$ cat src/rtl/proc_pkg.sv
// Shared processor definitions: program-counter width, address type and the
// next-PC source selector used by the program counter.
package proc_pkg;

  localparam int PC_W = 10;

  typedef logic [PC_W-1:0] pc_t;

  typedef enum logic [1:0] {
    PC_HOLD,
    PC_ABS,
    PC_REL,
    PC_INC
  } pc_sel_e;

endpackage

$ cat src/rtl/prog_ctr_next.sv
// Combinational next-PC selection: priority decode of hold / absolute jump /
// relative branch / increment, all arithmetic wrapping modulo 2^PC_W.
module prog_ctr_next #(
  parameter int PC_W = proc_pkg::PC_W
) (
  input  logic [PC_W-1:0] pc,
  input  logic            start,
  input  logic            branch_abs,
  input  logic            branch_rel,
  input  logic            decision,
  input  logic            alu_flag,
  input  logic [PC_W-1:0] target,
  output logic [PC_W-1:0] next_pc
);
  import proc_pkg::*;

  logic            rel_taken;
  logic [PC_W-1:0] rel_sum;
  logic [PC_W-1:0] inc_sum;
  pc_sel_e         sel;

  assign rel_taken = branch_rel & (decision | alu_flag);

  // Same-width two's-complement add equals a sign-extended add, truncated.
  assign rel_sum = pc + target;
  assign inc_sum = pc + PC_W'(1);

  always_comb begin
    sel = PC_INC;
    if (start)
      sel = PC_HOLD;
    else if (branch_abs)
      sel = PC_ABS;
    else if (rel_taken)
      sel = PC_REL;
  end

  always_comb begin
    next_pc = pc;
    case (sel)
      PC_HOLD: next_pc = pc;
      PC_ABS:  next_pc = target;
      PC_REL:  next_pc = rel_sum;
      PC_INC:  next_pc = inc_sum;
      default: next_pc = pc;
    endcase
  end

endmodule

$ cat src/rtl/prog_ctr.sv
// Program counter: registered instruction-memory address with asynchronous
// active-low reset, next value chosen by prog_ctr_next.
module prog_ctr #(
  parameter int              PC_W       = proc_pkg::PC_W,
  parameter logic [PC_W-1:0] RESET_ADDR = '0
) (
  input  logic            Clk,
  input  logic            Reset,
  input  logic            Start,
  input  logic            BranchAbs,
  input  logic            BranchRel,
  input  logic            Decision,
  input  logic            ALU_flag,
  input  logic [PC_W-1:0] Target,
  output logic [PC_W-1:0] ProgCtr
);

  logic [PC_W-1:0] next_pc;

  prog_ctr_next #(
    .PC_W(PC_W)
  ) u_next (
    .pc        (ProgCtr),
    .start     (Start),
    .branch_abs(BranchAbs),
    .branch_rel(BranchRel),
    .decision  (Decision),
    .alu_flag  (ALU_flag),
    .target    (Target),
    .next_pc   (next_pc)
  );

  always_ff @(posedge Clk or negedge Reset) begin
    if (!Reset)
      ProgCtr <= RESET_ADDR;
    else
      ProgCtr <= next_pc;
  end

endmodule

$ cat config.mk
export PLATFORM = asap7
export DESIGN_NAME = prog_ctr
export DESIGN_NICKNAME = d
export VERILOG_FILES = /design/src/rtl/proc_pkg.sv /design/src/rtl/prog_ctr_next.sv /design/src/rtl/prog_ctr.sv
export SDC_FILE = /design/constraint.sdc
export NUM_CORES = 1
export LEC_CHECK = 0
export CAP_MARGIN = 20
export CORE_UTILIZATION = 37
export CORNER = TC
export CTS_BUF_LIST = BUFx4_ASAP7_75t_R
export DETAILED_ROUTE_END_ITERATION = 8
export DONT_BUFFER_PORTS = 1
export PLACE_DENSITY = 0.62
export SETUP_SLACK_MARGIN = 15.0
export SLEW_MARGIN = 20
export SYNTH_ARGS = -nofsm -noshare
export SYNTH_HDL_FRONTEND = slang
export SYNTH_SLANG_ARGS = --single-unit
$ cat constraint.sdc
# times in ps, capacitances in fF
create_clock -name Clk -period 323 [get_ports Clk]
set_input_delay 32.3 -clock Clk [delete_from_list [all_inputs] [get_ports Clk]]
set_output_delay 32.3 -clock Clk [all_outputs]
set_load 1 [all_outputs]
$ cat asap7_excerpts/config.mk
# Some lines of asap7/config.mk
# The design's config.mk overrides what is set with ?=.
export DONT_USE_CELLS          = *x1p*_ASAP7* *xp*_ASAP7*
export DONT_USE_CELLS          += SDF* ICG*
export PLACE_DENSITY ?= 0.60
export MIN_ROUTING_LAYER       ?= M2
export MIN_CLK_ROUTING_LAYER   ?= M4
export MAX_ROUTING_LAYER       ?= M7
$ cat asap7_excerpts/tech.lef
# Some lines of asap7/lef/asap7_tech_1x_201209.lef
LAYER M2
  TYPE ROUTING ;
  DIRECTION HORIZONTAL ;
  WIDTH 0.018 ;
  PITCH 0.045 0.036 ;
END M2
LAYER M3
  TYPE ROUTING ;
  DIRECTION VERTICAL ;
  PITCH 0.036 ;
  WIDTH 0.018 ;
END M3
LAYER M4
  TYPE ROUTING ;
  DIRECTION HORIZONTAL ;
  PITCH 0.048 ;
  WIDTH 0.024 ;
END M4
LAYER M5
  TYPE ROUTING ;
  DIRECTION VERTICAL ;
  PITCH 0.048 ;
  WIDTH 0.024 ;
END M5
LAYER M6
  TYPE ROUTING ;
  DIRECTION HORIZONTAL ;
  PITCH 0.064 ;
  WIDTH 0.032 ;
END M6
LAYER M7
  TYPE ROUTING ;
  DIRECTION VERTICAL ;
  PITCH 0.064 ;
  WIDTH 0.032 ;
  TYPE ROUTING ;
  DIRECTION VERTICAL ;
END M7
# Some lines of asap7/lef/asap7sc7p5t_28_R_1x_220121a.lef
SITE asap7sc7p5t
  CLASS CORE ;
  SIZE 0.054 BY 0.270 ;
END asap7sc7p5t
$ cat asap7_excerpts/setRC.tcl
# Some lines of asap7/setRC.tcl
# Resistance in kohm and capacitance in fF, per um of wire. Final timing uses extracted values instead.
set_layer_rc -layer M2 -resistance 4.62311E-02 -capacitance 1.84542E-01
set_layer_rc -layer M3 -resistance 3.63251E-02 -capacitance 1.53955E-01
set_layer_rc -layer M4 -resistance 2.03083E-02 -capacitance 1.89434E-01
set_layer_rc -layer M5 -resistance 1.93005E-02 -capacitance 1.71593E-01
set_layer_rc -layer M6 -resistance 1.18619E-02 -capacitance 1.76146E-01
set_layer_rc -layer M7 -resistance 1.25311E-02 -capacitance 1.47030E-01
set_wire_rc -signal -resistance 3.23151E-02 -capacitance 1.73323E-01
set_wire_rc -clock -resistance 5.13971E-02 -capacitance 1.44549E-01
$ cat asap7_excerpts/cells.lib
/* An excerpt, not the whole library; the values are those that the flow read. Cells: for some kinds
   of gate, the type with the most instances after synthesis of the first run. It also covers part
   of the worst setup path after synthesis of the first run. Delay tables are given for some arcs of
   that path. Where several tables fit an arc's edges, the slowest sets its delay; tables that set
   no delay on this path are left out. Units and nominal conditions, the same in each file, are
   given once. Everything else is left out. */
/* asap7/lib/NLDM/asap7sc7p5t_AO_RVT_TT_nldm_211120.lib.gz */
library (asap7sc7p5t_AO_RVT_TT_nldm_211120) {
  delay_model : table_lookup;
  capacitive_load_unit (1,ff);
  leakage_power_unit : "1pW";
  time_unit : "1ps";
  voltage_unit : "1V";
  nom_temperature : 25;
  nom_voltage : 0.7;
  operating_conditions (PVT_0P7V_25C) {
    process : 1;
    temperature : 25;
    voltage : 0.7;
  }
  lu_table_template (delay_template_7x7_x1) {
    variable_1 : input_net_transition;
    variable_2 : total_output_net_capacitance;
  }
  cell (AO222x2_ASAP7_75t_R) {
    area : 0.17496;
    pin (Y) {
      direction : output;
      function : "(A1 * A2) + (B1 * B2) + (C1 * C2)";
      timing () {
        related_pin : "C1";
        timing_sense : positive_unate;
        timing_type : combinational;
        when : "(A1 * !A2 * B1 * !B2 * C2)";
        cell_fall (delay_template_7x7_x1) {
          index_1 ("5, 10, 20, 40, 80, 160, 320");
          index_2 ("1.44, 2.88, 5.76, 11.52, 23.04, 46.08, 92.16");
          values ( \
            "39.7937, 44.2046, 51.1483, 62.536, 82.5935, 120.617, 195.692", \
            "40.8911, 45.2972, 52.2384, 63.6268, 83.6851, 121.735, 196.794", \
            "43.3995, 47.8079, 54.7356, 66.1397, 86.1966, 124.229, 199.31", \
            "49.567, 53.6607, 60.6761, 72.2438, 92.067, 130.113, 205.174", \
            "60.2962, 64.7998, 71.7452, 83.316, 103.385, 141.397, 216.51", \
            "76.6202, 81.4245, 88.7218, 100.46, 120.825, 159.231, 234.214", \
            "99.3026, 104.604, 112.408, 124.583, 145.191, 183.534, 258.91" \
          );
        }
      }
    }
    pin (A1) {
      direction : input;
      capacitance : 0.547959;
    }
    pin (A2) {
      direction : input;
      capacitance : 0.514666;
    }
    pin (B1) {
      direction : input;
      capacitance : 0.544398;
    }
    pin (B2) {
      direction : input;
      capacitance : 0.499046;
    }
    pin (C1) {
      direction : input;
      capacitance : 0.589144;
    }
    pin (C2) {
      direction : input;
      capacitance : 0.545787;
    }
  }
}
/* asap7/lib/NLDM/asap7sc7p5t_INVBUF_RVT_TT_nldm_220122.lib.gz */
library (asap7sc7p5t_INVBUF_RVT_TT_nldm_211120) {
  cell (INVx1_ASAP7_75t_R) {
    area : 0.04374;
    leakage_power () {
      value : 51.1588;
    }
    pin (Y) {
      direction : output;
      function : "!A";
    }
    pin (A) {
      direction : input;
      capacitance : 0.619928;
    }
  }
}
/* asap7/lib/NLDM/asap7sc7p5t_OA_RVT_TT_nldm_211120.lib.gz */
library (asap7sc7p5t_OA_RVT_TT_nldm_211120) {
  lu_table_template (delay_template_7x7_x1) {
    variable_1 : input_net_transition;
    variable_2 : total_output_net_capacitance;
  }
  cell (OA211x2_ASAP7_75t_R) {
    area : 0.11664;
    pin (Y) {
      direction : output;
      function : "(A1 * B * C) + (A2 * B * C)";
      timing () {
        related_pin : "C";
        timing_sense : positive_unate;
        timing_type : combinational;
        when : "(A1 * A2 * B)";
        cell_fall (delay_template_7x7_x1) {
          index_1 ("5, 10, 20, 40, 80, 160, 320");
          index_2 ("1.44, 2.88, 5.76, 11.52, 23.04, 46.08, 92.16");
          values ( \
            "37.0058, 41.0607, 47.5157, 58.1901, 77.7215, 115.512, 190.652", \
            "38.6479, 42.7264, 49.1665, 59.8445, 79.4002, 117.215, 192.336", \
            "42.104, 46.1781, 52.5883, 63.3702, 82.926, 120.724, 195.861", \
            "49.774, 53.8421, 60.2916, 71.0875, 90.6308, 128.458, 203.58", \
            "64.0913, 68.2256, 74.6866, 85.4773, 104.973, 142.811, 217.838", \
            "86.499, 91.0953, 98.195, 109.334, 129.061, 166.855, 241.953", \
            "118.42, 123.889, 131.769, 143.737, 163.894, 201.632, 276.585" \
          );
        }
      }
    }
    pin (A1) {
      direction : input;
      capacitance : 0.488092;
    }
    pin (A2) {
      direction : input;
      capacitance : 0.516908;
    }
    pin (B) {
      direction : input;
      capacitance : 0.393812;
    }
    pin (C) {
      direction : input;
      capacitance : 0.404454;
    }
  }
  cell (OA21x2_ASAP7_75t_R) {
    area : 0.10206;
    leakage_power () {
      value : 177.822;
    }
    pin (Y) {
      direction : output;
      function : "(A1 * B) + (A2 * B)";
    }
    pin (A1) {
      direction : input;
      capacitance : 0.554684;
    }
    pin (A2) {
      direction : input;
      capacitance : 0.584891;
    }
    pin (B) {
      direction : input;
      capacitance : 0.572654;
    }
  }
}
/* asap7/lib/NLDM/asap7sc7p5t_SEQ_RVT_TT_nldm_220123.lib */
library (asap7sc7p5t_SEQ_RVT_TT_nldm_220123) {
  cell (DFFASRHQNx1_ASAP7_75t_R) {
    area : 0.37908;
    leakage_power () {
      value : 288.555;
    }
    pin (QN) {
      direction : output;
      function : "IQN";
    }
    pin (CLK) {
      direction : input;
      capacitance : 0.462899;
    }
    pin (D) {
      direction : input;
      capacitance : 0.561679;
    }
    pin (RESETN) {
      direction : input;
      capacitance : 0.73979;
    }
    pin (SETN) {
      direction : input;
      capacitance : 1.07945;
    }
    ff (IQN,IQNN) {
      clear : "!SETN";
      clocked_on : "CLK";
      next_state : "!D";
      preset : "!RESETN";
    }
  }
}
/* asap7/lib/NLDM/asap7sc7p5t_SIMPLE_RVT_TT_nldm_211120.lib.gz */
library (asap7sc7p5t_SIMPLE_RVT_TT_nldm_211120) {
  lu_table_template (delay_template_7x7_x1) {
    variable_1 : input_net_transition;
    variable_2 : total_output_net_capacitance;
  }
  cell (XNOR2x1_ASAP7_75t_R) {
    area : 0.17496;
    pin (Y) {
      direction : output;
      function : "(A * B) + (!A * !B)";
      timing () {
        related_pin : "B";
        timing_sense : positive_unate;
        timing_type : combinational;
        when : "A";
        cell_fall (delay_template_7x7_x1) {
          index_1 ("5, 10, 20, 40, 80, 160, 320");
          index_2 ("0.72, 1.44, 2.88, 5.76, 11.52, 23.04, 46.08");
          values ( \
            "17.3507, 19.8004, 24.2503, 32.6754, 49.1452, 81.8777, 147.213", \
            "19.1761, 21.5968, 26.0556, 34.4887, 50.9703, 83.7253, 149.04", \
            "22.696, 25.1206, 29.5674, 38.0097, 54.4997, 87.2699, 152.594", \
            "28.4958, 30.9651, 35.5032, 43.9435, 60.4816, 93.2513, 158.608", \
            "36.5114, 39.0664, 43.6352, 52.0927, 68.6626, 101.473, 166.807", \
            "47.3347, 50.1134, 54.8961, 63.4127, 79.9219, 112.735, 178.112", \
            "62.1633, 65.3265, 70.4781, 79.2042, 95.6688, 128.389, 193.74" \
          );
        }
      }
    }
    pin (A) {
      direction : input;
      capacitance : 1.51956;
    }
    pin (B) {
      direction : input;
      capacitance : 1.51635;
    }
  }
  cell (XNOR2x2_ASAP7_75t_R) {
    area : 0.16038;
    leakage_power () {
      value : 236.537;
    }
    pin (Y) {
      direction : output;
      function : "(A * B) + (!A * !B)";
    }
    pin (A) {
      direction : input;
      capacitance : 0.972655;
    }
    pin (B) {
      direction : input;
      capacitance : 0.940348;
    }
  }
}
Use of the excerpt's cells after synthesis of the first run
instances and area
  cell type                      count  area of all instances (µm²)
  INVx1                          21     0.919
  OA21x2                         11     1.123
  DFFASRHQNx1                    10     3.791
  XNOR2x2                        10     1.604
  AO222x2                        6      1.050
  OA211x2                        4      0.467
  XNOR2x1                        1      0.175
  types not in the excerpt (29)  73     7.786
  total                          136    16.913

Worst setup path after synthesis of the first run, arc by arc
Ideal clock, no wire load.

launch
  kind = reg-to-reg
  launch clock arrival = 0.0 ps

arcs
  cell type    timing arc  edge in and out  slew at the input (ps)  fanout  load (fF)  cell delay (ps)  arrival at the output (ps)
  DFFASRHQNx1  CLK to QN   rise to rise     0.0                     3       3.27       65.2             65.2
  INVx2        A to Y      rise to fall     42.6                    4       2.54       16.5             81.7
  OA211x2      C to Y      fall to fall     18.1                    1       0.55       39.0             120.7
  OR3x1        C to Y      fall to fall     12.5                    1       0.54       28.7             149.4
  AO22x2       B1 to Y     fall to fall     10.7                    2       1.46       27.9             177.3
  AO32x2       A1 to Y     fall to fall     11.7                    5       3.37       40.8             218.1
  OA21x2       A1 to Y     fall to fall     21.2                    1       1.52       28.1             246.2
  XNOR2x1      B to Y      fall to fall     11.7                    1       0.59       19.3             265.5
  AO222x2      C1 to Y     fall to fall     11.1                    1       0.56       38.5             303.9

end of the path
  arrival time = 303.9 ps
  data required time = 314.5 ps
  slack = 10.5 ps

==> results.md, run 1 <==
- M4 WL: 40 um
- Wl on M2: 145 um
- Largest net degree at the start of global routing: 13
- Initial core utilization: 0.3898
- Seq/Total Area, Yosys: 0.2241
- Ys Warns: 1
- Syn avg cell area: 0.1244 um2
- Grt total ovfl: 0
- Detailed Routing Iterations Pass 1: 4
- Final setup fails: 0
- Design area: 20.19 um2
- RSZ-0062 raised after global routing: true
- CTS Buffer Depth: 2
- Drt drc: 0
- VDD IR max: 1488 uV
- CP arrival: 346 ps
- Largest register FFs: 10
- Ys flop type: DFFASRHQNx1
- Outcome: complete, no violations
- Most frequent cells in the layout: INVx1 (20), BUFx3 (15), OA21x2 (11)
- WL final: 400 um
- Port Buf Inserts: 0
- Post-DRT Antenna Nets: 0
- Fin. Hold Viols: 0
- TNS Setup: 0 ps
- Mapped Cells: 136
- WS Path Type: flop to flop
- Worst slew margin: 0.7116
- Clock Latency Late Sink: 48 ps
- Yosys cell types: 36
- DR top layer: M5
- Netlist Area Pre-Place: 16.91 um2
- Worst clock skew: 1.552 ps
- NumNets Final: 183
- Hpwl dp: 300.5 um
- Tmin final: 303.8 ps
- M3 WL: 197 um
- Diode count: 0
- Asr flop ratio synth: 1.000
- Final critical-path share of the clock period: 0.9406
- Synthesis-to-layout area growth: 19.40%
- All-Layer GR Usage: 0.06462
- # IOs: 27
- #FFs+latches synth: 10
- PwrDens: 8485 mW/mm2
- Tot Pwr: 0.1713 mW
- CTS root buffer: BUFx4
- # clock sinks: 10
- Routed len/inst: 1.887 um
- Crit-path cells: INVx2 > OA211x2 > OR3x1 > AO22x2 > AO32x2 > OA21x2 > XNOR2x1 > AO222x2
- Most flops, register: ProgCtr
- Regs by FF count: ProgCtr x10
- Post-DR vias/cell: 6.745
- Worst Tran Pin Value: 92.28 ps
- # H-tree levels: 1
- Die W: 8.760 um
- Fin. max-slew vios: 0
- Worst Path Required: 366 ps
- Rows: 24
- Final Non-Filler Cells: 212
- Slowest stage cell, crit path: DFFASRHQNx1
- CP Capture Type: flop
- Placer Congestion: 0.4976
- Initial drt markers: 46
- Core area: 43.39 um2
- Post-Place Cells: 200
- Vias in the first global route: 1361
- Commonest non-fill, non-tap cell in the layout: INVx1
- Slowest Stage Delay on Critical Path: 63 ps
- Clock slew at reported path FFs: 16 ps
- Placed cell areas: 19.17 um2
- DR vias: 1430
- # Max-Cap Violations: 0
- CTS tree: built
- Worst reg2reg startpoint: ProgCtr[4]
- Hold_ws: 0.05113 ps
- TritonCTS Buffers: 3
- Max Fclk: 3.291 GHz
- Worst Path Max Fanout: 5
- Lkg Pwr: 14.59 nW
- Setup crit start: ProgCtr[4]
- First-pass GRT wire length: 625 um
- Hold WC Path Type: input port to asynchronous set/reset pin
- Die area: 76.74 um2
- Fraction of layout cells with a size suffix above 1: 0.4695
- Worst Setup Start Kind: flop
- Die H: 8.760 um
[cell usage after synthesis (all sizes together) (3+ instances only)]
cell | count | share of area
AND2 | 7 | 0.036
AND3 | 9 | 0.047
AND4 | 3 | 0.019
AO21 | 8 | 0.041
AO222 | 6 | 0.062
AOI21 | 4 | 0.028
BUF | 5 | 0.034
DFFASRHQN | 10 | 0.22
INV | 22 | 0.058
MAJ | 4 | 0.031
NAND2 | 7 | 0.036
OA21 | 11 | 0.066
OA211 | 4 | 0.028
OAI21 | 3 | 0.021
OR3 | 5 | 0.026
XNOR2 | 11 | 0.11
[what timing repair did]
item	4_1_cts	5_1_grt
hold endpoints to repair	17	0
pin swaps	0	4
endpoints found under the setup margin	2	2
gates resized for setup	1	0
setup buffers	1	2
hold buffers	6	0
[worst max-delay path, delay by kind of cell, from the launching register on]
family	cells	cell delay (ps)
simple gates	1	27
flops	1	63
xor+xnor	1	20
buf+inv	1	16
compound gates	5	171
[cell type report]
cell class | instances | area (um2)
Clock buffer | 3 | 0.3062
Fill cell | 242 | 23.20
Inverter | 22 | 0.9914
Multi-Input combinational cell | 98 | 11.52
Sequential cell | 10 | 3.791
Tap cell | 48 | 1.400
Tie cell | 10 | 0.4374
Timing Repair Buffer | 21 | 1.750
[routing by layer]
metal | track usage | up-vias
M1 | - | 533
M2 | 0.1330 | 790
M3 | 0.1323 | 88
M4 | 0.02681 | 19
M5 | 0.02189 | 0
M6 | 0 | 0
M7 | 0 | -
[path summary, 6_finish.rpt]
path / end / slack, ps / cells after the start
max in group asynchronous: ProgCtr[2] / 309 / 2
max: ProgCtr[9] / 19 / 8
max reg2reg: ProgCtr[9] / 19 / 8
min reg2reg: ProgCtr[2] / 76 / 2
min: ProgCtr[6] / 0.05 / 2
min in group Clk: ProgCtr[1] / 3 / 3
[stage by stage]
step,setup WS (ps),util
CTS,15.42,0.4614
global route,13.34,0.4654
finish,19.18,0.4654
global placement,14.71,0.4419
detailed placement,11.11,0.4419
floorplan,11.72,-
[where the power goes]
part | total [mW] | switching [mW] | internal [mW] | leakage, nW
clock network | 0.0299 | 0.0132 | 0.0167 | 0.358
registers | 0.0475 | 0.00757 | 0.0399 | 1.79
logic | 0.0939 | 0.0398 | 0.0541 | 12.4
total | 0.171 | 0.0606 | 0.111 | 14.6
[kinds of logic after synthesis]
kind of cell | share of synthesized area
flip-flops | 0.2241
XOR/XNOR | 0.1147
AO/OA/AOI/OAI | 0.3241
buffers and inverters | 0.09224
other | 0.002586
AND/OR/NAND/NOR | 0.2112
adder cells (fa/ha/maj) | 0.03103
(Power assumes the default switching activity.)
==> run 2: changes to the inputs <==
Settings changed: CAP_MARGIN 20 to 30, CORE_ASPECT_RATIO set to 2, TNS_END_PERCENT set to 100.
==> run 2 against run 1 <==
  * Clock skew up 0.16 ps
  * Critical path depth unchanged
  * Final cell count up 13%
  * Maximum frequency up 0.84%
  * Via count down 2.7%
  * Critical path type unchanged
==> results.md, run 2 (synthesis results as in run 1) <==
- Drt drc: 0 (unchanged)
- TritonCTS Buffers: 3 (unchanged)
- WS Path Type: flop to flop
- Final setup fails: 0 (unchanged)
- Pre-CTS WS: 9.438 ps (-1.669 ps)
- Die W: 6.780 um (-23%)
- VDD IR max: 2217 uV (+49%)
- Tmin final: 301.3 ps (-2.528 ps)
- Core area: 44.91 um2 (+3.5%)
- Grt total ovfl: 0 (unchanged)
- Post-DRT Antenna Nets: 0 (unchanged)
- Fin. max-slew vios: 0 (unchanged)
- Final core occ: 0.4744 (+0.008961)
- Fin. Hold Viols: 0 (unchanged)
- Placer Congestion: 0.5205 (+4.6%)
- Clock slew at reported path FFs: 17 ps (+2 ps)
- Worst slew margin: 0.7957 (+0.08411)
- Lkg Pwr: 15.13 nW (+3.7%)
- Placed cell areas: 19.90 um2 (+3.8%)
- Fraction of layout cells with a size suffix above 1: 0.4882 (+0.01872)
- # Max-Cap Violations: 0 (unchanged)
- Largest register FFs: 10 (unchanged)
- Post-DR vias/cell: 5.800 (-14%)
- CTS root buffer: BUFx4
- Worst Tran Pin Value: 65.37 ps (-26.92 ps)
- Hold WC Path Type: input port to flop
- First-pass GRT wire length: 652 um (+4.3%)
- Commonest non-fill, non-tap cell in the layout: INVx1
- DR vias: 1392 (-2.7%)
- Diode count: 0 (unchanged)
- # clock sinks: 10 (unchanged)
- Vias in the first global route: 1425 (+4.7%)
- # IOs: 27 (unchanged)
- Hpwl dp: 331.6 um (+10%)
- Die H: 11.56 um (+32%)
- WL final: 410 um (+2.5%)
- Worst Path Max Fanout: 5 (unchanged)
- Worst clock skew: 1.713 ps (+0.1605 ps)
- # H-tree levels: 1 (unchanged)
- Design area: 21.30 um2 (+5.5%)
- RSZ-0062 raised after global routing: false
- Initial core utilization: 0.3766 (-0.01316)
- PwrDens: 8332 mW/mm2 (-1.8%)
- Most flops, register: ProgCtr
- CTS Buffer Depth: 2 (unchanged)
- Port Buf Inserts: 0 (unchanged)
- NumNets Final: 188 (+2.7%)
- Clock Latency Late Sink: 48 ps (about the same)
- Worst Setup Start Kind: flop
- All-Layer GR Usage: 0.06662 (+0.002000)
- Die area: 78.38 um2 (+2.1%)
- Tot Pwr: 0.1775 mW (+3.6%)
- Worst Path Required: 367 ps (about the same)
- Routed len/inst: 1.708 um (-9.5%)
- Regs by FF count: ProgCtr x10
- Initial drt markers: 28 (-39%)
- CP Capture Type: flop
- CTS tree: built
- Setup ws final: 21.71 ps (+2.528 ps)
- Rows: 35 (+46%)
- CP arrival: 345 ps (-2 ps)
- Synthesis-to-layout area growth: 25.95%
- Outcome: complete, no violations
- Final critical-path share of the clock period: 0.9328 (-0.007825)
- Largest net degree at the start of global routing: 12 (-1)
- TNS Setup: 0 ps (unchanged)
- Max Fclk: 3.319 GHz (+0.84%)
- Detailed Routing Iterations Pass 1: 3 (-1)
- Most frequent cells in the layout: INVx1 (20), BUFx3 (18), OA21x2 (11)
run 2: cell count changes in the layout (fill, tap and decap cells not counted):
cell,previous run,this run
BUFx2,6,8
BUFx3,15,18
INVx2,2,3
run 2: layout make-up:
cell class,instances,area [um2]
flip-flops and latches,10,3.791
multi-input cells,98,11.52
clock buffers,3,0.3062
well taps,70,2.041
tie cells,10,0.4374
inverters,22,0.9914
repair buffers,26,2.158
fillers,259,23.61
clock inverters,1,0.05832
run 2: repair_timing:
action / CTS / global route
endpoints found under the hold margin: 17 / 0
gates resized for setup: 1 / 0
pin swaps: 0 / 3
gates cloned: 0 / 0
hold buffers: 8 / 0
setup buffers: 1 / 4
setup endpoints to repair: 2 / 2
run 2: per-stage QoR:
step                std cells  hold WS, ps
floorplan                 145        11.14
global placement          223        11.39
detailed placement        223        11.43
CTS                       236        1.089
global route              240        1.317
finish                    240        1.225
run 2: layer usage:
metal / routed length (um) / part of all wire / track usage
M7: 0 / 0 / 0
M6: 0 / 0 / 0
M5: 17 / 0.041 / 0.01922
M4: 37 / 0.090 / 0.02192
M3: 245 / 0.60 / 0.1649
M2: 110 / 0.27 / 0.1088
run 2: worst paths after layout:
| path | start | end | slack (ps) | depth (start not counted) |
|---|---|---|---|---|
| max | ProgCtr[4] | ProgCtr[9] | 22 | 8 |
| min | Target[1] | ProgCtr[1] | 1 | 3 |
| max reg2reg | ProgCtr[4] | ProgCtr[9] | 22 | 8 |
| min reg2reg | ProgCtr[1] | ProgCtr[1] | 87 | 2 |
| max in group asynchronous | Reset | ProgCtr[1] | 293 | 3 |
| min in group asynchronous | Reset | ProgCtr[5] | 13 | 3 |
run 2: report_power, final:
group | switching (mW) | leakage (nW) | internal [mW]
Sequential | 0.00532 | 1.79 | 0.0399
Combinational | 0.0429 | 12.9 | 0.0568
Clock | 0.0152 | 0.409 | 0.0175
run 2: critical path, cell delays in order, from the launching register on:
cell and delay, ps:
DFFASRHQNx1 65, INVx2 13, OA211x2 32, OR3x1 29, AO22x2 28, AO32x2 42
OA21x2 29, XNOR2x1 20, AO222x2 39
==> run 3: changes to the inputs <==
Settings changed: CELL_PAD_IN_SITES_DETAIL_PLACEMENT set to 2, CELL_PAD_IN_SITES_GLOBAL_PLACEMENT set to 2, PLACE_DENSITY 0.62 to 0.84.
==> run 3 against run 2 <==
  * Total power rose by 2.6%
  * Flip-flop and latch count did not move
  * Sequential share of layout area fell by 0.085 points
  * Core utilization rose by 0.23 points
  * Non-clock buffer count rose by 1
  * Sequential power rose by 1%
  * Combinational power barely moved
  * Via count rose by 5.0%
  * Worst setup slack got worse by 5.7 ps
  * Clock power barely moved
  * Maximum frequency fell by 1.8%
  * Wire length rose by 23%
  * Largest power group unchanged
  * Highest routed layer unchanged
==> results.md, run 3 (synthesis results as in run 1) <==
- Crit-path cells: INVx1 > OA31x2 > MAJx2 > AO22x2 > AO32x2 > OA21x2 > XNOR2x1 > AO222x2
- Design area: 21.40 um2 (+0.48%)
- DR vias: 1462 (+5.0%)
- Worst Tran Pin Value: 81.56 ps (+16.20 ps)
- Hold Startpoint: BranchAbs
- Drt drc: 0 (unchanged)
- Setup crit start: ProgCtr[0]
- Synthesis-to-layout area growth: 26.55%
- Clock network fraction of design power: 0.181 (-0.003)
- Post-DR vias/cell: 6.066 (+4.6%)
- Port Buf Inserts: 0 (unchanged)
- CTS root buffer: BUFx4
- Post-DRT Antenna Nets: 0 (unchanged)
- # clock sinks: 10 (unchanged)
- RSZ-0062 raised after global routing: false
- Rows: 35 (unchanged)
- TNS Setup: 0 ps (unchanged)
- Die H: 11.56 um (unchanged)
- Placer Congestion: 0.4989 (-4.1%)
- Sw frac: 0.3665 (+0.009430)
- Switching power: 0.06672 mW (+5.3%)
- Worst Setup Start Kind: flop
- Initial core utilization: 0.3766 (unchanged)
- Final core occ: 0.4766 (+0.002272)
- # IOs: 27 (unchanged)
- PwrDens: 8505 mW/mm2 (+2.1%)
- M3 WL: 311 um (+27%)
- Max Fclk: 3.258 GHz (-1.8%)
- CP bufs+invs: 1 (unchanged)
- Worst slew margin: 0.7451 (-0.05062)
- # Max-Cap Violations: 0 (unchanged)
- Placed cell areas: 19.90 um2 (unchanged)
- Regs by FF count: ProgCtr x10
- Fraction of layout cells with a size suffix above 1: 0.4912 (+0.002993)
- Largest register FFs: 10 (unchanged)
- Setup ws final: 16.03 ps (-5.673 ps)
- Int Pwr: 0.1153 mW (+1.1%)
- Hold WC Path Type: input port to flop
- First-pass GRT wire length: 770 um (+18%)
- CTS Buffer Depth: 2 (unchanged)
- NumNets Final: 189 (+0.53%)
- Grt total ovfl: 0 (unchanged)
- Largest net degree at the start of global routing: 11 (-1)
- Core area: 44.91 um2 (unchanged)
- Worst Path Required: 369 ps (+2 ps)
- All-Layer GR Usage: 0.08029 (+0.01367)
- Worst reg2reg startpoint: ProgCtr[0]
- Hpwl dp: 391.3 um (+18%)
- CTS tree: built
- Diode count: 0 (unchanged)
- Fin. Hold Viols: 0 (unchanged)
- Slowest stage cell, crit path: DFFASRHQNx1
- Die area: 78.38 um2 (unchanged)
- Outcome: complete, no violations
- Pre-CTS WS: 15.06 ps (+5.621 ps)
- Final critical-path share of the clock period: 0.9504 (+0.01756)
- Slowest Stage Delay on Critical Path: 57 ps (-7 ps)
- CP Capture Type: flop
- Crit path max-delay family: compound AO/OA/AOI/OAI gates
- Initial drt markers: 37 (+32%)
- Vias in the first global route: 1552 (+8.9%)
- M4 WL: 30 um (-19%)
- Detailed Routing Iterations Pass 1: 3 (unchanged)
- Clock Latency Late Sink: 49 ps (about the same)
- Worst clock skew: 2.313 ps (+0.6004 ps)
- TritonCTS Buffers: 3 (unchanged)
- Most flops, register: ProgCtr
- Die W: 6.780 um (unchanged)
- Lkg Pwr: 15.33 nW (+1.3%)
- WS Path Type: flop to flop
- VDD IR max: 1893 uV (-15%)
- Fin. max-slew vios: 0 (unchanged)
- FILL cells: 311 (+20%)
- Clock slew at reported path FFs: 18 ps (about the same)
- WL final: 505 um (+23%)
- Power share of the combinational group: 0.567 (+0.006)
- # H-tree levels: 1 (unchanged)
- Reg power frac: 0.252 (-0.003)
- Routed len/inst: 2.095 um (+23%)
- Final setup fails: 0 (unchanged)
- Worst Path Max Fanout: 4 (-1)
- Hold_ws: 1.415 ps (+0.1901 ps)
- Wl on M2: 143 um (+30%)
- CP arrival: 353 ps (+8 ps)
- Most frequent cells in the layout: INVx1 (20), BUFx3 (20), OA21x2 (11)
- Tmin final: 307.0 ps (+5.673 ps)
==> run 3: cell count changes in the layout (fill, tap and decap cells not counted), sizes merged <==
| cell | delta |
|---|---|
| BUF | +1 |
==> run 3: cell type report <==
cell class                      instances  area [um2]  area share
Multi-Input combinational cell         98       11.52      0.5381
Tap cell                               70       2.041     0.09537
Clock buffer                            3      0.3062     0.01431
Tie cell                               10      0.4374     0.02044
Inverter                               22      0.9914     0.04632
Timing Repair Buffer                   27       2.260      0.1056
Sequential cell                        10       3.791      0.1771
Clock inverter                          1     0.05832    0.002725
==> run 3: timing repair <==
action,in CTS,in global routing
setup buffers,3,4
hold endpoints to repair,17,0
setup endpoints to repair,1,2
hold buffers,7,0
gates resized for setup,0,1
pin swaps,1,3
==> run 3: power by group through the flow <==
| stage | Clock [mW] | Combinational (mW) | Sequential, mW |
|---|---|---|---|
| floorplan | 0 | 0.0759 | 0.0464 |
| global placement | 0 | 0.0907 | 0.0462 |
| detailed placement | 0 | 0.0930 | 0.0466 |
| CTS | 0.0335 | 0.0987 | 0.0457 |
| global route | 0.0346 | 0.107 | 0.0464 |
| finish | 0.0329 | 0.103 | 0.0458 |
==> run 3: per-stage QoR <==
step / total power, mW / cells
final: 0.1820 / 241
after CTS: 0.1778 / 237
after floorplan: 0.1223 / 145
after global routing: 0.1881 / 241
after global placement: 0.1369 / 223
after detailed placement: 0.1396 / 223
==> run 3: path summary, 6_finish.rpt <==
check	slack [ps]	cells past startpoint	endpoint
max in group asynchronous	294	3	ProgCtr[4]
min in group asynchronous	12	3	ProgCtr[9]
worst max register to register	16	8	ProgCtr[9]
worst max-delay path	16	8	ProgCtr[9]
worst min-delay path	1	2	ProgCtr[2]
worst min register to register	79	2	ProgCtr[2]
==> run 3: per-layer routing <==
metal  vias up  share of wire  global-route usage
M2         824           0.28              0.1286
M1         546              -                   -
M5           0          0.040             0.02442
M4          21          0.059             0.01855
M6           0              0                   0
M3          71           0.62              0.2050
M7           -              0                   0
